`src/rtl/keypad_scan_ctrl.sv`:
```
// 4x4 active-low keypad scanner: rotates rows, debounces a press, emits one strobe per press.
// Strobe arrives DB_CYCLES+1 clocks after the row-settle sample; rotation stalls until debounced release.
module keypad_scan_ctrl #(
  parameter int SCAN_TICKS = 27_000,
  parameter int DB_CYCLES  = 270_000
) (
  input  logic       clk,
  input  logic       n_reset,
  input  logic       scan_en,
  input  logic [3:0] cols_n,
  output logic [3:0] rows_n,
  output logic [3:0] key_code,
  output logic       key_valid,
  output logic       key_held,
  output logic       key_err
);

  localparam int MAXP = (SCAN_TICKS > DB_CYCLES) ? SCAN_TICKS : DB_CYCLES;
  localparam int CW   = $clog2(MAXP);
  localparam logic [CW-1:0] SCAN_LAST = CW'(SCAN_TICKS - 1);
  localparam logic [CW-1:0] DB_LAST   = CW'(DB_CYCLES - 1);

  typedef enum logic [1:0] {
    ST_SCAN = 2'd0,
    ST_DEB  = 2'd1,
    ST_EMIT = 2'd2,
    ST_REL  = 2'd3
  } state_t;

  logic [3:0]    r_sync1, r_cs, r_pat, r_rows_n, r_code;
  state_t        r_state;
  logic [1:0]    r_row;
  logic [CW-1:0] r_dwell, r_cnt;
  logic          r_valid, r_held, r_err;

  state_t        w_state_nxt;
  logic [1:0]    w_row_nxt, w_col;
  logic [CW-1:0] w_dwell_nxt, w_cnt_nxt;
  logic [3:0]    w_pat_nxt, w_code_nxt, w_rows_nxt;
  logic          w_valid_nxt, w_held_nxt, w_err_nxt, w_single;

  // Exactly one low column in the latched pattern identifies a single key.
  always_comb begin
    w_col    = 2'd0;
    w_single = 1'b0;
    case (r_pat)
      4'b1110: begin w_col = 2'd0; w_single = 1'b1; end
      4'b1101: begin w_col = 2'd1; w_single = 1'b1; end
      4'b1011: begin w_col = 2'd2; w_single = 1'b1; end
      4'b0111: begin w_col = 2'd3; w_single = 1'b1; end
      default: begin w_col = 2'd0; w_single = 1'b0; end
    endcase
  end

  always_comb begin
    w_state_nxt = r_state;
    w_row_nxt   = r_row;
    w_dwell_nxt = r_dwell;
    w_cnt_nxt   = r_cnt;
    w_pat_nxt   = r_pat;
    w_code_nxt  = r_code;
    w_valid_nxt = 1'b0;
    w_err_nxt   = 1'b0;
    w_held_nxt  = r_held;
    case (r_state)
      ST_SCAN: begin
        if (scan_en) begin
          if (r_dwell == SCAN_LAST) begin
            if (r_cs == 4'hF) begin
              w_row_nxt   = r_row + 2'd1;
              w_dwell_nxt = '0;
            end else begin
              w_pat_nxt   = r_cs;
              w_cnt_nxt   = '0;
              w_state_nxt = ST_DEB;
            end
          end else begin
            w_dwell_nxt = r_dwell + CW'(1);
          end
        end
      end
      ST_DEB: begin
        if (r_cs != r_pat) begin
          w_dwell_nxt = '0;
          w_state_nxt = ST_SCAN;
        end else if (r_cnt == DB_LAST) begin
          w_state_nxt = ST_EMIT;
        end else begin
          w_cnt_nxt = r_cnt + CW'(1);
        end
      end
      ST_EMIT: begin
        if (w_single) begin
          w_code_nxt  = {r_row, w_col};
          w_valid_nxt = 1'b1;
        end else begin
          w_err_nxt = 1'b1;
        end
        w_held_nxt  = 1'b1;
        w_cnt_nxt   = '0;
        w_state_nxt = ST_REL;
      end
      ST_REL: begin
        if (r_cs == 4'hF) begin
          if (r_cnt == DB_LAST) begin
            w_held_nxt  = 1'b0;
            w_row_nxt   = r_row + 2'd1;
            w_dwell_nxt = '0;
            w_state_nxt = ST_SCAN;
          end else begin
            w_cnt_nxt = r_cnt + CW'(1);
          end
        end else begin
          w_cnt_nxt = '0;
        end
      end
      default: begin
        w_state_nxt = ST_SCAN;
        w_row_nxt   = 2'd0;
        w_dwell_nxt = '0;
        w_cnt_nxt   = '0;
      end
    endcase
    w_rows_nxt = ~(4'b0001 << w_row_nxt);
  end

  // Synchroniser idles high to match the off-chip pull-ups.
  always_ff @(posedge clk or negedge n_reset) begin
    if (!n_reset) begin
      r_sync1  <= 4'hF;
      r_cs     <= 4'hF;
      r_state  <= ST_SCAN;
      r_row    <= 2'd0;
      r_dwell  <= '0;
      r_cnt    <= '0;
      r_pat    <= 4'hF;
      r_rows_n <= 4'b1110;
      r_code   <= 4'h0;
      r_valid  <= 1'b0;
      r_held   <= 1'b0;
      r_err    <= 1'b0;
    end else begin
      r_sync1  <= cols_n;
      r_cs     <= r_sync1;
      r_state  <= w_state_nxt;
      r_row    <= w_row_nxt;
      r_dwell  <= w_dwell_nxt;
      r_cnt    <= w_cnt_nxt;
      r_pat    <= w_pat_nxt;
      r_rows_n <= w_rows_nxt;
      r_code   <= w_code_nxt;
      r_valid  <= w_valid_nxt;
      r_held   <= w_held_nxt;
      r_err    <= w_err_nxt;
    end
  end

  assign rows_n    = r_rows_n;
  assign key_code  = r_code;
  assign key_valid = r_valid;
  assign key_held  = r_held;
  assign key_err   = r_err;

endmodule

```
`config.mk`:
```
export PLATFORM = ihp-sg13g2
export DESIGN_NAME = keypad_scan_ctrl
export DESIGN_NICKNAME = d
export VERILOG_FILES = /design/src/rtl/keypad_scan_ctrl.sv
export SDC_FILE = /design/constraint.sdc
export NUM_CORES = 1
export LEC_CHECK = 0
export ABC_AREA = 0
export BUFFER_PORTS_ARGS = -buffer_cell sg13g2_buf_4
export CAP_MARGIN = 20
export CORE_AREA = 20 20 117 167
export CTS_BUF_LIST = sg13g2_buf_4 sg13g2_buf_8 sg13g2_buf_16
export DETAILED_ROUTE_END_ITERATION = 10
export DIE_AREA = 0 0 137 187
export PLACE_DENSITY_LB_ADDON = 0.15
export SETUP_SLACK_MARGIN = 0.02
export SLEW_MARGIN = 20
export SYNTH_ARGS = -nofsm -noshare
export SYNTH_HDL_FRONTEND = slang
export SYNTH_SLANG_ARGS = --single-unit
```
`constraint.sdc`:
```
create_clock -name clk -period 1.5 [get_ports clk]
set_clock_uncertainty 0.1 [all_clocks]
set_input_delay 0.225 -clock clk [delete_from_list [all_inputs] [get_ports clk]]
set_output_delay 0.225 -clock clk [all_outputs]
set_load 0.01 [all_outputs]
```
==> results.ini, run 1 <==
[die]
die_h_um=187
taps=0
dieArea_sq_um=25600
core_sq_um=13900
start_util_pct=47.0
die_w_um=137
rows=38
io_pins=18

[power]
power_uw=5000
p_leak_uw=0.378
ir_drop_uv=6800
power_density_nw_per_um2=567

[critical_path]
crit_fanout=6
worst_setup_path_end_kind=flop
crit_type=reg -> reg
cp-start-kind=flop
worstPathRequired_ns=1.57
cp.arrival_ns=1.61
r2r_slack_ns=-0.04

[grt]
gr-total-overflow=0
grt_pass1_vias=3386
grt_antenna_before_repair=0
grt_max_degree=17
grt_pass1_wl_um=20800
grt_usage_pct=7.32

[drt]
vias_per_cell=6.20
routed_wl_um=13400
wl_metal3_um=4590
drt-initial-drc-count=240
drt_first_pass_iters=5
vias=3570
routed.top_layer=Metal4
drc=0
wl_metal4_um=773
post_drt_wl_per_cell_um=23.2
wl_metal2_um=8010
drtAntennaViolNets=0

[timing]
drv_fanout=1
fmax_mhz=648
setup_viol=10
report.final.slew_viol_count=0
period_minus_slack_ns=1.54
relSlewSlack_pct=89.5
rsz0062_at_grt=true
finalCritPeriodShare_pct=103
worst_slack_ns=-0.0432
hold_viol_final=0
tightestPinTransition_ns=0.263

[clock_tree]
cts_buffers=17
clk_pin_slew_ns=0.03
clock_latency_ns=0.30
cts-root-buf=buf_8
cts_num_sinks=65
cts_tree=built
h-tree-depth=4
cts_buffer_depth=2

[synth]
syn_area_sq_um=6520
synth_nets=418
yosys.area_share.simple_pct=27.6
synthMuxAreaShare_pct=1.67
ys_seq_elements=65
synth_compound_area_share_pct=15.1
synth_comb_area_leader=simple AND/OR/NAND/NOR gates
avgSynthCellArea_sq_um=15.9
synth-xor-area-share_pct=1.78
yosysSeqAreaShare_pct=48.8
synth_cell_type_count=30
yosys_warnings=1
synthCells=411

[status]
violations=fanout limit, setup timing
status=finished with violations

[final_layout]
final_cell_mix=95 x buf_1, 62 x dfrbpq_1, 48 x inv_1
nets=570
mostFrequentLayoutCell=buf_1
register_area_sq_um=3190
multi_input_area_sq_um=3160
fillCellCount=708
drive_gt1_share_pct=17.4
area_growth_pct=35.2
insertedDiodeCount=0

[placed_design]
gp_congestion=0.479
post-place-ws_ns=-0.0437
io_buffers=17
dpl.hpwl_um=9690

[worst_hold_path]
hold_path.class=in -> async

[run]
drv_cap=0

## per-stage QoR
stage	instance area, sq um	utilization (%)	setup TNS, ns	instances	hold slack (ns)
after global routing	8810	63.6	-3.27	576	0.0169
after floorplan	6540	-	-0.503	411	0.0836
final	8810	63.6	-0.187	576	0.0285
after detailed placement	7470	53.9	-0.528	519	0.0861
after global placement	7470	53.9	-0.163	519	0.0845
after CTS	8550	61.7	-0.109	569	0.0227
## worst max-delay path, cell delays in order (launching register included)
cell	delay (ns)
dfrbpq_1	0.23
nand3_1	0.18
nor3_1	0.14
and4_2	0.25
o21ai_1	0.11
buf_2	0.12
or4_1	0.21
a21oi_2	0.07
## layout make-up
| cell class | count | area share (%) |
|---|---|---|
| inverter | 33 | 2.04 |
| clock buffer | 17 | 8.50 |
| timing repair buffer | 150 | 16.5 |
| sequential | 65 | 36.2 |
| clock inverter | 15 | 0.926 |
| multi-input combinational | 296 | 35.8 |
## cell usage after synthesis (all sizes together)
cell type | n | area, sq um
dfrbpq | 65 | 3180
o21ai | 41 | 372
a21oi | 40 | 363
inv | 33 | 180
nand3 | 26 | 236
nand2 | 25 | 181
nor2 | 22 | 160
buf | 17 | 147
a21o | 15 | 191
nand4 | 15 | 163
or3 | 15 | 191
nor4 | 13 | 163
nor3 | 12 | 109
nand2b | 11 | 99.8
nor2b | 10 | 94.3
and4 | 9 | 132
and2 | 8 | 72.6
or4 | 7 | 102
mux2 | 6 | 109
or2 | 5 | 45.4
xor2 | 5 | 72.6
a221oi | 4 | 58.1
and3 | 3 | 38.1
xnor2 | 3 | 43.5
nand3b | 1 | 12.7
## registers in the layout, summed over array words and instances (netlist names), 2 cells and up
signal	flops
r_row	2
r_pat	4
r_state	2
r_dwell	19
key_code	4
r_cs	4
r_sync1	4
rows_n	4
r_cnt	19
## kinds of logic after synthesis
family	count (synthesis)
muxes	6
and+or+nand+nor	182
AOI/OAI and AO/OA	100
DFF	65
buffers and inverters	50
xor gates and xnor gates	8
## worst paths after layout
path	startpoint	end	depth (start not counted)
worst max-delay path	r_dwell[0]$_DFFE_PN0P_	r_cnt[12]$_DFFE_PN0P_	7
worst min-delay path	n_reset	r_cnt[15]$_DFFE_PN0P_	1
worst max register to register	r_dwell[0]$_DFFE_PN0P_	r_cnt[12]$_DFFE_PN0P_	7
worst min register to register	r_sync1[0]$_DFF_PN1_	r_cs[0]$_DFF_PN1_	0
max in group asynchronous	n_reset	r_pat[2]$_DFFE_PN1P_	3
min in group clk	r_sync1[0]$_DFF_PN1_	r_cs[0]$_DFF_PN1_	0
## repair_timing
| item | in CTS | in global routing |
|---|---|---|
| endpoints found under the setup margin | 41 | 52 |
| pin swaps | 33 | 30 |
| hold buffers | 4 | 0 |
| endpoints found under the hold margin | 4 | 0 |
| resized for setup | 18 | 34 |
| cloned | 0 | 0 |
| setup buffers | 14 | 7 |
## report_power, final
part | switching (uW) | internal [uW] | total [uW]
registers | 38.4 | 2430 | 2470
clock network | 658 | 1620 | 2280
logic | 135 | 110 | 245
total | 831 | 4160 | 5000
## per-layer routing
| layer | up-vias | GRT usage [%] |
|---|---|---|
| Metal1 | 1844 | - |
| Metal2 | 1588 | 22.5 |
| Metal3 | 138 | 8.93 |
| Metal4 | 0 | 0 |
| Metal5 | - | 0 |
(Power assumes the default switching activity.)
==> run 2, diff against run 1 <==
- PLACE_DENSITY_LB_ADDON: 0.15 -> 0.1
==> results.ini, run 2 (synthesis gave the netlist of run 1 again) <==
[placed_design]
io_buffers=17  ; unchanged
dpl.hpwl_um=9800  ; was 9690 um
gp_congestion=0.484  ; was 0.479
postPlaceCellArea_sq_um=7520  ; was 7470 sq um

[final_layout]
final_cell_mix=102 x buf_1, 63 x dfrbpq_1, 48 x inv_1  ; was 95 x buf_1, 62 x dfrbpq_1, 48 x inv_1
nets=571  ; was 570
insertedDiodeCount=0  ; unchanged
reg_top3=r_cnt: 19 flops, r_dwell: 19 flops  ; unchanged
area_growth_pct=35.6  ; was 35.2%
mostFrequentLayoutCell=buf_1  ; unchanged
drive_gt1_share_pct=16.8  ; was 17.4%
fin_area_sq_um=8840  ; was 8810 sq um

[status]
violations=fanout limit, setup timing  ; unchanged
status=finished with violations  ; unchanged

[die]
start_util_pct=47.0  ; unchanged
die_h_um=187  ; unchanged
die_w_um=137  ; unchanged
io_pins=18  ; unchanged
dieArea_sq_um=25600  ; unchanged
taps=0  ; unchanged
core_sq_um=13900  ; unchanged
rows=38  ; unchanged

[power]
p_leak_uw=0.375  ; was 0.378 uW
power_density_nw_per_um2=564  ; was 567 nW/um^2
ir_drop_uv=10500  ; was 6800 uV

[critical_path]
critPathTopFamily=simple AND/OR/NAND/NOR gates  ; unchanged
critPathBufInv=2  ; was 1
crit_chain=nand4_1 -> nor4_2 -> buf_2 -> and4_1 -> a221oi_1 -> buf_2 -> or3_1 -> a21oi_2  ; was nand3_1 -> nor3_1 -> and4_2 -> o21ai_1 -> buf_2 -> or4_1 -> a21oi_2
worst_setup_path_end_kind=flop  ; unchanged
worstPathRequired_ns=1.57  ; about the same
crit_path_top_delay_cell=dfrbpq_1  ; was and4_2
slowest_delay_ns=0.19  ; was 0.25 ns
cp-start-kind=flop  ; unchanged
cp.arrival_ns=1.60  ; was 1.61 ns
crit_fanout=7  ; was 6
crit_top_cell=buf_2
crit_type=reg -> reg  ; unchanged

[grt]
grt_max_degree=17  ; unchanged
grt_pass1_vias=3394  ; was 3386
grt_usage_pct=7.33  ; was 7.32%
grt_antenna_before_repair=0  ; unchanged
grt_pass1_wl_um=21000  ; was 20800 um
gr-total-overflow=0  ; unchanged

[clock_tree]
cts_buffer_depth=2  ; unchanged
cts_num_sinks=65  ; unchanged
clock_latency_ns=0.30  ; about the same
cts_buffers=17  ; unchanged
clk_pin_slew_ns=0.03  ; about the same
cts-root-buf=buf_8  ; unchanged
cts_tree=built  ; unchanged
h-tree-depth=4  ; unchanged

[timing]
drv_fanout=1  ; unchanged
setup_viol=5  ; was 10
rsz0062_at_grt=true  ; unchanged
worst_slack_ns=-0.0305  ; was -0.0432 ns
fmax_mhz=653  ; was 648 MHz
finalSetupTns_ns=-0.105  ; was -0.187 ns
hold_viol_final=0  ; unchanged
period_minus_slack_ns=1.53  ; was 1.54 ns
tightestPinTransition_ns=0.247  ; was 0.263 ns
finalCritPeriodShare_pct=102  ; was 103%
report.final.slew_viol_count=0  ; unchanged
relSlewSlack_pct=90.1  ; was 89.5%

[drt]
post_drt_wl_per_cell_um=22.4  ; was 23.2 um
vias=3570  ; unchanged
drtAntennaViolNets=0  ; unchanged
drt-initial-drc-count=223  ; was 240
routed_wl_um=13000  ; was 13400 um
vias_per_cell=6.19  ; was 6.20
drt_first_pass_iters=4  ; was 5
drc=0  ; unchanged

[run]
drv_cap=0  ; unchanged

[worst_hold_path]
hold_path.class=in -> async  ; unchanged

==> run 2: final cells by class <==
class / instances / area [sq um]
fill: 717 / 5020
timing repair buffer: 151 / 1480
clock inverter: 15 / 81.6
inverter: 33 / 180
clock buffer: 17 / 749
sequential: 65 / 3190
multi-input combinational: 296 / 3170
==> run 2: worst paths after layout <==
| check | from | to | slack [ns] | depth (start not counted) |
|---|---|---|---|---|
| setup / recovery | r_cnt[3]$_DFFE_PN0P_ | r_dwell[14]$_DFFE_PN0P_ | -0.03 | 8 |
| hold / removal | n_reset | r_cnt[7]$_DFFE_PN0P_ | 0.03 | 1 |
| setup reg to reg | r_cnt[3]$_DFFE_PN0P_ | r_dwell[14]$_DFFE_PN0P_ | -0.03 | 8 |
| hold reg to reg | r_sync1[2]$_DFF_PN1_ | r_cs[2]$_DFF_PN1_ | 0.09 | 0 |
| max in group asynchronous | n_reset | rows_n[0]$_DFF_PN0_ | 0.85 | 3 |
| min in group clk | r_sync1[2]$_DFF_PN1_ | r_cs[2]$_DFF_PN1_ | 0.09 | 0 |
==> run 2: repair_timing <==
item	4_1_cts	5_1_grt
endpoints found under the hold margin	4	0
setup buffers	8	15
endpoints found under the setup margin	26	51
resized for setup	11	32
hold buffers	4	0
pin swaps	12	34
==> run 2: report_power, final <==
part,switching (uW),internal (uW)
Combinational,130,108
Sequential,41.6,2430
Clock,656,1620
==> run 2: stage by stage <==
| step | util, % | cells | setup WS [ns] | power, uW | hold slack (ns) |
|---|---|---|---|---|---|
| 2_1_floorplan | - | 411 | -0.0681 | 2600 | 0.0836 |
| 3_3_place_gp | 54.3 | 518 | -0.110 | 2700 | 0.0860 |
| 3_5_place_dp | 54.3 | 518 | -0.161 | 2710 | 0.0873 |
| 4_1_cts | 61.6 | 562 | -0.0514 | 5020 | 0.0288 |
| 5_1_grt | 63.8 | 577 | -0.168 | 5150 | 0.0222 |
| 6_report | 63.8 | 577 | -0.0305 | 4990 | 0.0305 |
==> run 2: per-layer routing <==
layer | part of all wire [%] | wire length [um] | GRT usage, % | vias to the layer above
Metal1 | - | - | - | 1844
Metal2 | 60 | 7730 | 21.9 | 1605
Metal5 | 0.42 | 54 | 0 | -
Metal3 | 34 | 4430 | 8.99 | 113
Metal4 | 5.7 | 737 | 0.510 | 8
==> run 3, diff against run 2 <==
- CORE_AREA: 20 20 117 167 -> 20 20 110 158
- DIE_AREA: 0 0 137 187 -> 0 0 130 178
==> results.ini, run 3 (synthesis gave the netlist of run 1 again) <==
[drt]
vias=3642  ; was 3570
drt_first_pass_iters=4  ; unchanged
post_drt_wl_per_cell_um=23.5  ; was 22.4 um
routed_wl_um=13700  ; was 13000 um
drtAntennaViolNets=0  ; unchanged
drc=0  ; unchanged
vias_per_cell=6.24  ; was 6.19
drt-initial-drc-count=246  ; was 223

[die]
die_w_um=130  ; was 137 um
core_sq_um=11900  ; was 13900 sq um
rows=35  ; was 38
die_h_um=178  ; was 187 um
start_util_pct=54.9  ; was 47.0%
io_pins=18  ; unchanged
dieArea_sq_um=23100  ; was 25600 sq um
taps=0  ; unchanged

[final_layout]
area_growth_pct=38.7  ; was 35.6%
multi_input_area_sq_um=3190  ; was 3170 sq um
reg_top3=r_cnt: 19 flops, r_dwell: 19 flops  ; unchanged
fillCellCount=506  ; was 717
mostFrequentLayoutCell=buf_1  ; unchanged
fin_util_pct=76.1  ; was 63.8%
register_area_sq_um=3200  ; was 3190 sq um
insertedDiodeCount=0  ; unchanged
drive_gt1_share_pct=18.8  ; was 16.8%
finalNonFillerCells=584  ; was 577
final_cell_mix=105 x buf_1, 59 x dfrbpq_1, 48 x inv_1  ; was 102 x buf_1, 63 x dfrbpq_1, 48 x inv_1
nets=578  ; was 571

[timing]
setup_viol=26  ; was 5
fmax_mhz=646  ; was 653 MHz
period_minus_slack_ns=1.55  ; was 1.53 ns
worst_slack_ns=-0.0476  ; was -0.0305 ns
report.final.slew_viol_count=0  ; unchanged
tightestPinTransition_ns=0.329  ; was 0.247 ns
drv_fanout=1  ; unchanged
hold_viol_final=0  ; unchanged
rsz0062_at_grt=true  ; unchanged
relSlewSlack_pct=86.9  ; was 90.1%
finalCritPeriodShare_pct=103  ; was 102%

[power]
power_density_nw_per_um2=556  ; was 564 nW/um^2
ir_drop_uv=32900  ; was 10500 uV
p_leak_uw=0.253  ; was 0.375 uW
switching_share_pct=16.4  ; was 16.6%
p_comb_share_pct=5.3  ; was 4.8%
p_sw_uw=827  ; was 828 uW
intPower_uw=4200  ; was 4160 uW
pwr-share-seq_pct=48.9  ; was 49.5%
power_uw=5030  ; was 4990 uW
clkPwrFrac_pct=45.8  ; was 45.7%

[clock_tree]
cts_buffer_depth=2  ; unchanged
cts_num_sinks=65  ; unchanged
cts_tree=built  ; unchanged
clock_latency_ns=0.46  ; was 0.30 ns
cts_buffers=17  ; unchanged
cts-root-buf=buf_4  ; was buf_8
clk_pin_slew_ns=0.03  ; about the same
h-tree-depth=4  ; unchanged

[placed_design]
dpl.hpwl_um=9610  ; was 9800 um
gp_congestion=0.483  ; was 0.484
place_inst=521  ; was 518
io_buffers=17  ; unchanged

[status]
violations=fanout limit, setup timing  ; unchanged
status=finished with violations  ; unchanged

[critical_path]
crit-reg2reg-launch=r_dwell[6]$_DFFE_PN0P_  ; was r_cnt[3]$_DFFE_PN0P_
r2r_slack_ns=-0.05  ; was -0.03 ns
worstPathRequired_ns=1.73  ; was 1.57 ns
cp.arrival_ns=1.78  ; was 1.60 ns
worst_setup_path_end_kind=flop  ; unchanged
cp-start-kind=flop  ; unchanged
crit_type=reg -> reg  ; unchanged
r2r_end=r_cnt[15]$_DFFE_PN0P_  ; was r_dwell[14]$_DFFE_PN0P_
ff2ff_path_depth=9  ; was 8
crit_fanout=7  ; unchanged

[grt]
grt_pass1_wl_um=21000  ; about the same
grt_usage_pct=8.00  ; was 7.33%
gr-total-overflow=0  ; unchanged
grt_antenna_before_repair=0  ; unchanged
grt_pass1_vias=3384  ; was 3394
grt_max_degree=17  ; unchanged

[worst_hold_path]
hold_path.class=in -> async  ; unchanged

[run]
drv_cap=0  ; unchanged

-- run 3: cell count changes in the layout (fill, tap and decap cells not counted), sizes merged --
cell         delta
buf             +6
dlygate4sd3     +1
-- run 3: routing by layer --
layer   GRT usage [%]  routed length, um
Metal2           24.6               8050
Metal3           9.56               4700
Metal4          0.230                938
Metal5              0                  0
-- run 3: layout make-up --
class,instances,share of cell area (%)
Timing Repair Buffer,158,18.3
Clock inverter,15,0.903
Sequential cell,65,35.3
Multi-Input combinational cell,296,35.3
Clock buffer,17,8.19
Inverter,33,1.99
-- run 3: how the worst max path moves through the flow --
stage | startpoint | end | cells past startpoint
floorplan | r_cnt[1]$_DFFE_PN0P_ | r_dwell[3]$_DFFE_PN0P_ | 7
global placement | r_cnt[3]$_DFFE_PN0P_ | r_dwell[6]$_DFFE_PN0P_ | 7
detailed placement | r_cnt[3]$_DFFE_PN0P_ | r_dwell[1]$_DFFE_PN0P_ | 7
CTS | r_cnt[0]$_DFFE_PN0P_ | rows_n[1]$_DFF_PN1_ | 8
global route | r_dwell[6]$_DFFE_PN0P_ | r_cnt[15]$_DFFE_PN0P_ | 9
finish | r_dwell[6]$_DFFE_PN0P_ | r_cnt[15]$_DFFE_PN0P_ | 9
-- run 3: through the flow --
| step | setup WS, ns | TNS [ns] | instance area, sq um | hold slack (ns) |
|---|---|---|---|---|
| floorplan | -0.0681 | -0.503 | 6540 | 0.0836 |
| global placement | -0.0652 | -0.681 | 7500 | 0.0848 |
| detailed placement | -0.106 | -1.68 | 7500 | 0.0842 |
| CTS | -0.0423 | -0.201 | 8590 | 0.00922 |
| global route | -0.124 | -3.34 | 9040 | 0.00253 |
| finish | -0.0476 | -0.501 | 9040 | 0.0127 |
-- run 3: power groups by stage --
stage	Sequential [uW]	Combinational (uW)	Clock, uW
floorplan	2490	111	0
detailed placement	2480	234	0
CTS	2460	246	2330
finish	2460	268	2300
global route	2460	297	2430
global placement	2480	225	0
-- run 3: repair_timing --
item	4_1_cts	5_1_grt
setup endpoints to repair	41	51
hold buffers	5	0
hold endpoints to repair	5	0
pin swaps	18	33
gates resized for setup	23	46
setup buffers	12	15
-- run 3: worst max-delay path, cell delays in order, from the launching register on --
cell and delay, ns:
dfrbpq_1 0.19, nand3_1 0.16, nor4_2 0.19, and4_1 0.22, o21ai_1 0.07, buf_2 0.11
buf_8 0.10, buf_16 0.08, or3_1 0.14, a21oi_2 0.08
